==> src/rtl/if_id_queue.sv <==
// IF/ID queue: buffers up to DEPTH fetched instruction/PC pairs between fetch
// and decode. Uses a valid/ready push side, a decode stall, flush on redirect,
// and drives a NOP on the output whenever the queue is empty.
module if_id_queue #(
  parameter int                    DATA_WIDTH = 32,
  parameter int                    PC_WIDTH   = 32,
  parameter int                    DEPTH      = 2,
  parameter logic [DATA_WIDTH-1:0] NOP_INSTR  = '0
) (
  input  logic                         i_clock,
  input  logic                         i_reset,
  input  logic                         i_valid,
  input  logic [DATA_WIDTH-1:0]        i_instruccion,
  input  logic [PC_WIDTH-1:0]          i_pc,
  output logic                         o_ready,
  input  logic                         i_if_id_burbuja,
  input  logic                         i_flush,
  output logic                         o_valid,
  output logic [DATA_WIDTH-1:0]        o_instruccion,
  output logic [PC_WIDTH-1:0]          o_pc,
  output logic [$clog2(DEPTH+1)-1:0]   o_count
);
  localparam int PW = $clog2(DEPTH);
  localparam int CW = $clog2(DEPTH+1);

  typedef struct packed {
    logic [DATA_WIDTH-1:0] instr;
    logic [PC_WIDTH-1:0]   pc;
  } entry_t;

  entry_t           mem [DEPTH];
  logic [DEPTH-1:0] ent_vld;
  logic [PW-1:0]    wr_ptr, rd_ptr;
  logic [CW-1:0]    count;
  logic             push, pop;

  // No full pass-through: a full queue refuses even if decode pops this cycle.
  assign o_ready = (count < CW'(DEPTH));
  assign o_valid = (count != '0) & ent_vld[rd_ptr];
  assign o_count = count;
  assign push    = i_valid & o_ready & ~i_flush;
  assign pop     = o_valid & ~i_if_id_burbuja & ~i_flush;

  // Head mux: registered entry when valid, otherwise NOP / zero PC.
  always_comb begin
    o_instruccion = NOP_INSTR;
    o_pc          = '0;
    if (o_valid) begin
      o_instruccion = mem[rd_ptr].instr;
      o_pc          = mem[rd_ptr].pc;
    end
  end

  // Pointers, occupancy and per-entry valid bits; flush beats push/pop/stall.
  always_ff @(posedge i_clock or negedge i_reset) begin
    if (!i_reset) begin
      wr_ptr  <= '0;
      rd_ptr  <= '0;
      count   <= '0;
      ent_vld <= '0;
    end else if (i_flush) begin
      wr_ptr  <= '0;
      rd_ptr  <= '0;
      count   <= '0;
      ent_vld <= '0;
    end else begin
      if (push) wr_ptr <= wr_ptr + PW'(1);
      if (pop)  rd_ptr <= rd_ptr + PW'(1);
      case ({push, pop})
        2'b10:   count <= count + CW'(1);
        2'b01:   count <= count - CW'(1);
        default: count <= count;
      endcase
      for (int i = 0; i < DEPTH; i++) begin
        if (pop && (rd_ptr == PW'(i)))       ent_vld[i] <= 1'b0;
        if (push && (wr_ptr == PW'(i)))      ent_vld[i] <= 1'b1;
      end
    end
  end

  // Entry payload carries no reset; contents only matter once marked valid.
  always_ff @(posedge i_clock) begin
    if (i_reset && push) mem[wr_ptr] <= '{instr: i_instruccion, pc: i_pc};
  end
endmodule
==> config.mk <==
export PLATFORM = asap7
export DESIGN_NAME = if_id_queue
export DESIGN_NICKNAME = d
export VERILOG_FILES = /design/src/rtl/if_id_queue.sv
export SDC_FILE = /design/constraint.sdc
export NUM_CORES = 1
export LEC_CHECK = 0
export BUFFER_PORTS_ARGS = -buffer_cell BUFx2_ASAP7_75t_R
export CAP_MARGIN = 5
export CORE_ASPECT_RATIO = 1.2
export CORE_UTILIZATION = 45
export CORNER = BC
export DETAILED_ROUTE_END_ITERATION = 10
export PLACE_DENSITY = 0.68
export SLEW_MARGIN = 20
export SYNTH_ARGS = -nofsm -noshare
export SYNTH_HDL_FRONTEND = slang
export SYNTH_SLANG_ARGS = --single-unit
==> constraint.sdc <==
# times in ps, capacitances in fF
create_clock -name i_clock -period 200 [get_ports i_clock]
set_input_delay 10 -clock i_clock [delete_from_list [all_inputs] [get_ports i_clock]]
set_output_delay 10 -clock i_clock [all_outputs]
set_load 2 [all_outputs]
# Word-level counts from Yosys, hierarchy flattened

Memory sizes are Yosys's and may differ from the RTL's.
Cells that the tools add are included.

Add/sub/neg operators: 4
$lt $le $gt $ge: 2
Eq/ne operators: 2
Mux-type cells: 17
Bitwise logic cells: 9
Reductions and logical operators: 11

Operators by type and width:

| kind                                                 | count |
|---|---|
| two-way mux 32 bit                                   | 2 |
| two-way mux 1 bit                                    | 12 |
| nonzero test 3 bit                                   | 3 |
| nonzero test 2 bit                                   | 3 |
| AND 1 bit                                            | 5 |
| logical AND 1 bit                                    | 5 |
| two-way mux 2 bit                                    | 2 |
| NOT 1 bit                                            | 4 |
| case mux 2 bit (2 select lines)                      | 1 |
| adder 1 bit (second input constant)                  | 2 |
| adder 2 x 1 -> 2 bit (second input constant)         | 1 |
| equality test 2 x 1 -> 1 bit (second input constant) | 1 |
| equality test 2 bit (second input constant)          | 1 |
| < comparator 1 x 2 -> 1 bit (second input constant)  | 1 |
| < comparator 2 bit (second input constant)           | 1 |
| subtractor 2 x 1 -> 2 bit (second input constant)    | 1 |

Bits in registers: 6
Memory bits (writable): 128
Input port bits: 69
Output and inout bits: 68
Word-level logic and storage cells: 51
Memories kept: 1

Memories:

| name | depth | width | rd ports | clocked after memory_dff | write ports | RTL line | RTL |
|---|---|---|---|---|---|---|---|
| mem  | 2     | 64    | 1        | 0                        | 1           | 31       | `entry_t mem [DEPTH];` |

# Logic depth before layout (Yosys ltp)

Gate-level depths: netlist (run 1).

Depth in word-level cells: 9
Mapped depth: 6
Gate-level depth less buffers: 4

# Worst setup path before layout (run 1)

Ideal clock, no wire load.

Kind: register to register
Start: register count[1], in the netlist o_count[1]
End: register rd_ptr
Library setup time: 14.6 ps
Data arrival time: 159.3 ps
Required time: 185.4 ps
Setup slack: 26.1 ps
Stages on the path, launching flop included: 6
Buffers on the path: 1
Period minus slack after synthesis: 173.9 ps
Cells stage by stage: DFFASRHQNx1 AOI22x1 OA211x2 BUFx3 XNOR2x2 AND2x2

Word-level cells in the longest chain between the ends: 5

Ends and longest elaborated chain:

| what                         | RTL line | RTL |
|---|---|---|
| start, declared              | 34       | `logic [CW-1:0] count;` |
| start signal, assigned       | 70       | `2'b10: count <= count + CW'(1);` |
| start signal, assigned       | 71       | `2'b01: count <= count - CW'(1);` |
| start signal, assigned       | 72       | `default: count <= count;` |
| nonzero test 2 bit           | 39       | `assign o_valid = (count != '0) & ent_vld[rd_ptr];` |
| AND 1 bit                    | 39       |  |
| AND 1 bit (2 in series)      | 42       | `assign pop = o_valid & ~i_if_id_burbuja & ~i_flush;` |
| nonzero test 2 bit (no line) | -        |  |
| end signal, assigned         | 68       | `if (pop) rd_ptr <= rd_ptr + PW'(1);` |
| end, declared                | 33       | `logic [PW-1:0] wr_ptr, rd_ptr;` |

Every way passes these cells.
A chain may end at the register's enable or synchronous reset.

# Final worst setup path (run 1)

Start: register rd_ptr
End: output port o_pc[26]

Word-level cells in the longest chain between the ends: 4
Elaborated cells between the ends (all ways): 5
Those cells by class: mux (3); bitwise (1); memory (1)

Ends and longest elaborated chain:

| what                                                  | RTL line | RTL |
|---|---|---|
| two-way mux 1 bit (implied by the code) (2 in series) | 39       |  |
| AND 1 bit                                             | 39       |  |
| two-way mux 32 bit *                                  | 48       | `if (o_valid) begin` |
| end, declared                                         | 20       | `output logic [PC_WIDTH-1:0] o_pc,` |

Mark *: on every way between the ends. The rest lies on a longest branch, timed or not. The select of a mux whose other input is x is not followed.

==> impl_metrics.tcl, run 1 <==
set metrics [dict create \
    outcome "finished, violations left" \
    violations "setup timing" \
    setup_viol 85 \
    min_period_ps 276 \
    tightestPinTransition_ps 179 \
    dieHeight_um 17.4 \
    relSlewSlack 0.440 \
    leakagePower_nw 84.3 \
    antennaDiodeCount 0 \
    gp_congestion 0.539 \
    start_kind "flip-flop" \
    rows 56 \
    ys_ff_latch 134 \
    grt_overflow 0 \
    clockBufferDepth 2 \
    crit_top_cell "BUFx3" \
    hpwlAfterDp_um 1140 \
    remaining_drc_errors 0 \
    required_ps 190 \
    slowest_delay_ps 43 \
    postLayoutCoreUtil 0.680 \
    routed_wl_um 2060 \
    drv_slew 0 \
    start_util 0.462 \
    die_area_um2 259 \
    cts.htree.levels 4 \
    core_region_area_um2 194 \
    grt_pass1_vias 6778 \
    crit_path_end_kind "output port" \
    synth_cell_types 24 \
    port_buffers 136 \
    clock-skew-final_ps 3.78 \
    hp-class "input port to flip-flop" \
    clk_latency_ps 61 \
    drive_gt1_frac 0.625 \
    syn_to_final_growth_pct 47.2 \
    setup_ws_ps -76.0 \
    routed-via-count 7483 \
    mappedNetlistArea_um2 89.4 \
    tritoncts "built" \
    final_nets 1195 \
    p_per_area_nw_per_um2 34700 \
    netlist_instances 663 \
    hold_depth 5 \
    ys.flop_type "DFFHQNx1" \
    rsz0062_at_grt "yes" \
    clkTransAtPathRegs_ps 12 \
    synth_top_area_share 0.417 \
    yosysWarnings 1 \
    critical_path.cell_chain "BUFx3 > BUFx8 > NAND2x1 > OA211x2 > BUFx3" \
    place_inst 878 \
    vias_per_cell 5.98 \
    synth.avg_cell_area_um2 0.135 \
    grt_pass1_wl_um 3020 \
    vdd_drop_max_mv 10.1 \
    cts_num_sinks 134 \
    ys_seq_area_frac 0.443 \
    grt_max_degree 65 \
    reg2regPathDepth 6 \
    clock.fmax_ghz 3.62 \
    final_common_cell "BUFx2" \
    finalPower_mw 4.57 \
    cp_max_fo 64 \
    crit_type "flip-flop to output port" \
    numCtsBuffers 17 \
    synth.area.top_cells "DFFHQNx1 (42%), AO21x2 (13%), NOR2x1 (13%)" \
    yosysTopAreaCell "DFFHQNx1" \
    fin_cells 1251 \
    wl_per_cell_um 1.64 \
    fp.dieW_um 14.9 \
    grtUsageTotal 0.0887 \
    async_reset_ff_frac 0.0448 \
    place_worst_setup_slack_ps 14.4 \
    root_buffer "BUFx4" \
    drtIter0Drc 103 \
    critPathSlowestCell "DFFASRHQNx1" \
    hold_viol_final 0 \
    finalCritPeriodShare 1.38 \
    arrival_ps 266 \
    ant_nets 0 \
    most-common-layout-cells "BUFx2 (409), DFFHQNx1 (128), NOR2x1 (127), AO21x2 (112), INVx1 (70)" \
    max_cap_viol_count 0 \
    io-pin-count 137 \
    drt_pass1_iterations 4 \
]
==> state kept, by name, indices dropped and copies added (netlist names) <==
| name | count |
|---|---|
| ent_vld | 2 |
| mem | 128 |
| o_count | 2 |
| rd_ptr | 1 |
| wr_ptr | 1 |
==> worst paths after layout <==
path,end,start,slack [ps]
max,o_pc[26],rd_ptr,-76
min,mem[0][63],i_instruccion[31],2
max reg2reg,mem[0][10],o_count[1],-23
min reg2reg,mem[1][54],mem[1][54],51
max in group asynchronous,o_count[0],i_reset,176
min in group asynchronous,o_count[1],i_reset,5
==> cell usage after synthesis, types with 3 or more instances <==
| cell type | number |
|---|---|
| AO21x1 | 19 |
| AO21x2 | 112 |
| AOI21x1 | 3 |
| BUFx12f | 14 |
| BUFx2 | 19 |
| BUFx3 | 10 |
| BUFx4f | 7 |
| DFFASRHQNx1 | 6 |
| DFFHQNx1 | 128 |
| INVx1 | 70 |
| NAND2x1 | 66 |
| NOR2x1 | 128 |
| OA211x2 | 65 |
| XNOR2x2 | 3 |
==> per-stage QoR <==
step / cell area [um2] / hold slack (ps) / TNS [ps]
after floorplan: 89.6 / -6.90 / 0
after global placement: 97.9 / 15.4 / 0
after detailed placement: 97.9 / 15.2 / 0
after CTS: 120 / -37.0 / -1927
after global routing: 132 / -0.0659 / -3232
final: 132 / 2.22 / -3009
==> kinds of logic (layout without fill, tap and decap cells) <==
kind of cell | count (synthesis) | count (layout) | synth area share
buf+inv | 122 | 593 | 0.111
xor+xnor | 3 | 3 | 0.00538
other cells | 1 | 6 | 0.000489
simple gates | 202 | 202 | 0.202
flops | 134 | 134 | 0.443
compound gates | 201 | 201 | 0.238
==> per-layer routing <==
layer / track usage / vias to the layer above / part of all wire / routed length [um]
M7: 0 / - / 0 / 0
M4: 0.0344 / 101 / 0.079 / 163
M5: 0.0340 / 0 / 0.040 / 82
M1: - / 3072 / - / -
M2: 0.172 / 3939 / 0.35 / 721
M6: 0 / 0 / 0 / 0
M3: 0.192 / 371 / 0.53 / 1090
==> layout make-up <==
| cell class | count | area (um2) |
|---|---|---|
| timing repair buffer | 489 | 38.6 |
| clock inverter | 8 | 1.20 |
| multi-input combinational | 406 | 39.9 |
| clock buffer | 24 | 5.50 |
| tie | 6 | 0.262 |
| inverter | 72 | 3.19 |
| fill | 871 | 61.9 |
| sequential | 134 | 39.6 |
| tap | 112 | 3.27 |
==> worst max-delay path, delay by kind of cell, from the launching register on <==
kind | cells | cell delay [ps]
flip-flops | 1 | 43
AND/OR/NAND/NOR | 1 | 27
buffers and inverters | 3 | 56
AO/OA/AOI/OAI | 1 | 22
==> timing repair <==
action                                  4_1_cts  5_1_grt
endpoints found under the setup margin       65       71
gates resized for setup                      52       24
hold endpoints to repair                    140       70
setup buffers                                 5        4
pin swaps                                     0        5
hold buffers                                186      144
cloned                                        1        1
==> report_power, final <==
| group | switching, mW | internal, mW | total [mW] |
|---|---|---|---|
| Combinational | 0.506 | 0.902 | 1.41 |
| Sequential | 0.283 | 1.60 | 1.89 |
| Clock | 0.459 | 0.811 | 1.27 |
Power figures use the tool's default switching activity.
==> inputs of run 2 (changes only) <==
--- a/config.mk
+++ b/config.mk
@@ -5,11 +5,13 @@
 export SDC_FILE = /design/constraint.sdc
 export NUM_CORES = 1
 export LEC_CHECK = 0
+export ABC_AREA = 1
 export BUFFER_PORTS_ARGS = -buffer_cell BUFx2_ASAP7_75t_R
 export CAP_MARGIN = 5
 export CORE_ASPECT_RATIO = 1.2
 export CORE_UTILIZATION = 45
 export CORNER = BC
+export CTS_BUF_LIST = BUFx4_ASAP7_75t_R BUFx8_ASAP7_75t_R BUFx16f_ASAP7_75t_R
 export DETAILED_ROUTE_END_ITERATION = 10
 export PLACE_DENSITY = 0.68
 export SLEW_MARGIN = 20
==> run 2 against run 1 <==
- the run ends with hold timing, setup timing unresolved
- synthesized cell count up 6.8%
- design area up 9.5%
- critical path depth up 2
- clock-buffer cell count down 2
- cell count up 6.2%
- core utilization up 2.1 points
- global-route usage up 0.99 points
- combinational power up 64%
- fmax up 9.0%
- register-to-register slack better by 21 ps
- worst hold slack worse by 4.0 ps
- flip-flop and latch count unchanged
- largest cell class unchanged
==> impl_metrics.tcl, run 2 <==
set metrics [dict create \
    synth_cell_types 27 \
    io-pin-count 137 \
    ys_seq_area_frac 0.423 \
    leakagePower_nw 100 \
    start_kind "flip-flop" \
    gp_congestion 0.528 \
    place_worst_setup_slack_ps 5.13 \
    clock-skew-final_ps 7.70 \
    relSlewSlack 0.742 \
    outcome "finished, violations left" \
    required_ps 190 \
    final_area_um2 144 \
    grt_pass1_vias 7481 \
    vdd_drop_max_mv 12.4 \
    synth-xor-area-share 0.00343 \
    synth.avg_cell_area_um2 0.132 \
    port_buffers 136 \
    grt_overflow 0 \
    multi_input_area_um2 48.0 \
    routed-via-count 8078 \
    most-common-layout-cells "BUFx2 (420), OA21x2 (140), DFFHQNx1 (128), NAND2x1 (106), NOR2x1 (81)" \
    async_reset_ff_frac 0.0448 \
    synth_comb_area_leader "simple AND/OR/NAND/NOR gates" \
    core_region_area_um2 205 \
    hold_viol_final 2 \
    syn_to_final_growth_pct 54.0 \
    max_cap_viol_count 0 \
    ys.flop_type "DFFHQNx1" \
    place_inst 932 \
    yosysMostFrequentCell "OA21x2" \
    dieHeight_um 17.8 \
    hold_ws_ps -1.73 \
    rsz0062_at_grt "yes" \
    finalPower_mw 5.99 \
    slowest_delay_ps 48 \
    tns_ps -3015 \
    fp.dieW_um 15.2 \
    hpwlAfterDp_um 1240 \
    cts_num_sinks 134 \
    synth_adder_area_share 0 \
    crit_path_end_kind "output port" \
    final_common_cell "BUFx2" \
    synth_compound_gate_area_share 0.216 \
    setup_ws_ps -53.1 \
    crit_type "flip-flop to output port" \
    critPathSlowestCell "DFFASRHQNx1" \
    arrival_ps 243 \
    synth_top_area_share 0.399 \
    final_nets 1272 \
    crit_buf_inv 4 \
    clock.fmax_ghz 3.95 \
    synth.area.top_cells "DFFHQNx1 (40%), OA21x2 (15%), NAND2x1 (10%)" \
    tightestPinTransition_ps 82.5 \
    crit_top_cell "BUFx3" \
    yosysWarnings 1 \
    yosysTopAreaCell "DFFHQNx1" \
    synth-simple-area-share 0.268 \
    mappedNetlistArea_um2 93.5 \
    netlist_instances 708 \
    largest_register_ffs 128 \
    grt_pass1_wl_um 3470 \
    clkTransAtPathRegs_ps 10 \
    finalCritPeriodShare 1.27 \
    seqCellArea_um2 39.6 \
    tritoncts "built" \
    drtIter0Drc 121 \
    clockBufferDepth 2 \
    wl_per_cell_um 1.79 \
    p_per_area_nw_per_um2 41600 \
    numCtsBuffers 17 \
    rows 58 \
    drv_slew 0 \
    remaining_drc_errors 0 \
    clk_latency_ps 80 \
    hp-class "input port to flip-flop" \
    setup_viol 74 \
    cp_max_fo 6 \
    vias_per_cell 6.08 \
    post_dp_cell_area_um2 103 \
    start_util 0.455 \
    cts.htree.levels 4 \
    largest_register "mem" \
    drt_pass1_iterations 4 \
    ant_nets 0 \
    yosys-top-cells-count "OA21x2 (140), DFFHQNx1 (128), NAND2x1 (109)" \
    fin_cells 1329 \
    critical_path.cell_chain "BUFx3 > BUFx3 > BUFx12f > NOR2x2 > AO21x1 > AND2x4 > BUFx6f" \
    drive_gt1_frac 0.633 \
    antennaDiodeCount 0 \
    cp_top_family "buffers and inverters" \
    postLayoutCoreUtil 0.701 \
    ys_ff_latch 134 \
    violations "hold timing, setup timing" \
    die_area_um2 270 \
    grtUsageTotal 0.0986 \
    routed_wl_um 2370 \
    grt_max_degree 43 \
    root_buffer "BUFx4" \
    fill_cells 900 \
    min_period_ps 253 \
]
-- run 2: cell count changes in the layout (fill, tap and decap cells not counted), sizes merged, moves of 3 or more --
cell | before | now
INV | 78 | 43
NOR2 | 128 | 107
NAND2 | 66 | 112
AND3 | 1 | 28
BUF | 513 | 545
AND2 | 2 | 28
OA211 | 65 | 0
OAI21 | 0 | 5
OA21 | 1 | 140
AO21 | 131 | 56
XNOR2 | 3 | 0
-- run 2: cell families (layout without fill, tap and decap cells) --
group,count (synthesis),after routing
compound gates,204,204
xor+xnor,2,2
buf+inv,88,588
flops,134,134
other cells,1,6
simple gates,279,279
-- run 2: tightest hold or removal path, cell delays in order --
cell	delay, ps
BUFx2	10
BUFx2	12
BUFx2	14
NAND2x2	9
INVx4	6
NOR3x1	11
OAI21x1	10
OAI21x1	6
-- run 2: worst paths after layout --
check,start,end,slack [ps],cells after the start
worst max register to register,o_count[1],mem[1][11],-2,8
min in group asynchronous,i_reset,wr_ptr,4,7
max in group asynchronous,i_reset,rd_ptr,157,7
worst min register to register,mem[0][0],mem[0][0],45,2
worst max-delay path,rd_ptr,o_pc[5],-53,7
worst min-delay path,i_valid,o_count[1],-2,8
-- run 2: layout make-up --
| type | instances | area share |
|---|---|---|
| well taps | 116 | 0.0235 |
| clock buffers | 22 | 0.0444 |
| repair buffers | 523 | 0.307 |
| inverters | 36 | 0.0114 |
| multi-input cells | 485 | 0.333 |
| flip-flops and latches | 134 | 0.275 |
| tie cells | 6 | 0.00182 |
| clock inverters | 7 | 0.00334 |
-- run 2: layer usage --
layer / wire length (um) / GRT usage
M2: 840 / 0.205
M3: 1280 / 0.212
M4: 171 / 0.0307
M5: 86 / 0.0317
M6: 0 / 0
M7: 0 / 0
-- run 2: report_power, final --
group | internal [mW] | total, mW | leakage (nW) | switching, mW
clock | 0.952 | 1.42 | 6.71 | 0.467
sequential | 1.87 | 2.26 | 19.1 | 0.391
combinational | 1.40 | 2.31 | 74.2 | 0.911
-- run 2: repair_timing --
item                                   4_1_cts  5_1_grt
setup endpoints to repair                   65       97
pin swaps                                   21       25
resized for setup                          122       41
gates cloned                                11        1
hold buffers                               199      137
endpoints found under the hold margin      140       80
setup buffers                               18        7
==> inputs of run 3 (changes only) <==
--- a/config.mk
+++ b/config.mk
@@ -9,11 +9,10 @@
 export BUFFER_PORTS_ARGS = -buffer_cell BUFx2_ASAP7_75t_R
 export CAP_MARGIN = 5
 export CORE_ASPECT_RATIO = 1.2
-export CORE_UTILIZATION = 45
+export CORE_UTILIZATION = 40
 export CORNER = BC
 export CTS_BUF_LIST = BUFx4_ASAP7_75t_R BUFx8_ASAP7_75t_R BUFx16f_ASAP7_75t_R
 export DETAILED_ROUTE_END_ITERATION = 10
-export PLACE_DENSITY = 0.68
 export SLEW_MARGIN = 20
 export SYNTH_ARGS = -nofsm -noshare
 export SYNTH_HDL_FRONTEND = slang
==> run 3 against run 2 <==
- the run ends with setup timing unresolved
- clock-buffer cell count down 1
- combinational power down 3%
- core utilization down 8.7 points
- design area down 2.3%
- sequential power about the same
- critical path type unchanged
- critical endpoint is now o_pc[0]
==> impl_metrics.tcl, run 3 (synthesized netlist as in run 2, its figures left out) <==
set metrics [dict create \
    root_buffer "BUFx4" \
    place_inst 943 \
    clkTransAtPathRegs_ps 11 \
    post_dp_cell_area_um2 103 \
    power_switching_mw 1.74 \
    p_sw_frac 0.297 \
    vias_per_cell 5.91 \
    rsz0062_at_grt "yes" \
    drive_gt1_frac 0.611 \
    pwr-share-seq 0.380 \
    vdd_drop_max_mv 11.2 \
    clockBufferDepth 2 \
    required_ps 190 \
    clk_latency_ps 78 \
    final_common_cell "BUFx2" \
    port_buffers 136 \
    fp.dieW_um 16.0 \
    crit_path_end_kind "output port" \
    largest_register_ffs 128 \
    drt_pass1_iterations 3 \
    wl_per_cell_um 1.68 \
    start_util 0.408 \
    outcome "finished, violations left" \
    routed_wl_um 2240 \
    die_area_um2 299 \
    cts.htree.levels 4 \
    setup_viol 178 \
    numCtsBuffers 17 \
    rows 61 \
    relSlewSlack 0.717 \
    core_region_area_um2 229 \
    remaining_drc_errors 0 \
    hpwlAfterDp_um 1290 \
    fin_cells 1334 \
    grt_max_degree 45 \
    antennaDiodeCount 0 \
    largest_register "mem" \
    p_comb_frac 0.382 \
    final_area_um2 141 \
    max_cap_viol_count 0 \
    most-common-layout-cells "BUFx2 (413), OA21x2 (140), DFFHQNx1 (128), NAND2x1 (109), NOR2x1 (105)" \
    gp_congestion 0.532 \
    clock.fmax_ghz 3.86 \
    finalCritPeriodShare 1.29 \
    grt_overflow 0 \
    final_nets 1268 \
    drv_slew 0 \
    syn_to_final_growth_pct 50.6 \
    grt_pass1_vias 7233 \
    min_period_ps 259 \
    drtIter0Drc 98 \
    finalPower_mw 5.85 \
    tns_ps -3896 \
    clock-skew-final_ps 5.31 \
    tightestPinTransition_ps 90.7 \
    routed-via-count 7883 \
    cts_num_sinks 134 \
    tritoncts "built" \
    ff2ff_setup_slack_ps -12 \
    ant_nets 0 \
    grt_pass1_wl_um 3290 \
    crit_type "flip-flop to output port" \
    p_per_area_nw_per_um2 41600 \
    io-pin-count 137 \
    p_int_mw 4.12 \
    hp-class "input port to flip-flop" \
    fill_cells 1096 \
    leakagePower_nw 94.5 \
    violations "setup timing" \
    setup_ws_ps -58.7 \
    start_kind "flip-flop" \
    hold_viol_final 0 \
    cp_max_fo 44 \
    dieHeight_um 18.8 \
    grtUsageTotal 0.0860 \
    arrival_ps 249 \
    pwr-share-clk 0.238 \
]
## run 3: cell count changes in the layout (fill, tap and decap cells not counted), moves of 4 or more
| cell | previous run | this run |
|---|---|---|
| BUFx16f | 21 | 17 |
| NOR2x1 | 81 | 105 |
| BUFx3 | 61 | 65 |
| AND2x2 | 18 | 13 |
| NOR2x2 | 26 | 2 |
| BUFx12f | 11 | 4 |
| BUFx2 | 420 | 413 |
| AND2x4 | 10 | 15 |
| BUFx6f | 22 | 33 |
## run 3: per-stage QoR
step / setup WS (ps) / hold WS (ps) / utilization
after detailed placement: 11.8 / 15.3 / 0.450
after floorplan: 8.63 / -6.90 / -
after global routing: -66.1 / 2.35 / 0.614
after global placement: 15.1 / 15.4 / 0.450
after CTS: -54.3 / -52.1 / 0.563
final: -58.7 / 2.81 / 0.614
## run 3: layout make-up
type | count | area (um2) | share of cell area
clock buffers | 21 | 5.86 | 0.0416
inverters | 36 | 1.66 | 0.0118
tie cells | 6 | 0.262 | 0.00186
flip-flops and latches | 134 | 39.6 | 0.281
repair buffers | 519 | 42.3 | 0.300
clock inverters | 11 | 0.889 | 0.00632
well taps | 122 | 3.56 | 0.0253
multi-input cells | 485 | 46.7 | 0.332
## run 3: worst paths after layout
| kind | startpoint | endpoint | cells past startpoint |
|---|---|---|---|
| max | rd_ptr | o_pc[0] | 5 |
| min | i_if_id_burbuja | o_count[1] | 8 |
| max reg2reg | o_count[1] | mem[0][30] | 9 |
| min reg2reg | mem[0][7] | mem[0][7] | 2 |
| max in group asynchronous | i_reset | ent_vld[0] | 7 |
| min in group asynchronous | i_reset | o_count[1] | 7 |
## run 3: worst max-delay path, stage by stage (launching register included)
cell,delay [ps]
DFFASRHQNx1,49
BUFx8,28
NOR2x1,19
AO21x1,20
AND2x4,15
BUFx3,13
## run 3: power by group through the flow
stage / clock network, mW / logic, mW / registers [mW]
4_1_cts: 1.40 / 2.11 / 2.22
3_3_place_gp: 0 / 1.81 / 2.25
5_1_grt: 1.45 / 2.33 / 2.25
3_5_place_dp: 0 / 1.83 / 2.26
6_report: 1.39 / 2.24 / 2.23
2_1_floorplan: 0 / 1.56 / 2.24
## run 3: layer usage
| metal | vias up | routed length [um] | GRT usage |
|---|---|---|---|
| M2 | 4140 | 812 | 0.179 |
| M4 | 95 | 183 | 0.0280 |
| M6 | 0 | 0 | 0 |
| M3 | 391 | 1160 | 0.181 |
| M1 | 3257 | - | - |
| M7 | - | 0 | 0 |
| M5 | 0 | 89 | 0.0307 |
## run 3: repair_timing
action / CTS / global route
setup endpoints to repair: 65 / 68
pin swaps: 8 / 3
resized for setup: 120 / 36
cloned: 7 / 2
hold endpoints to repair: 140 / 80
setup buffers: 7 / 3
hold buffers: 200 / 140
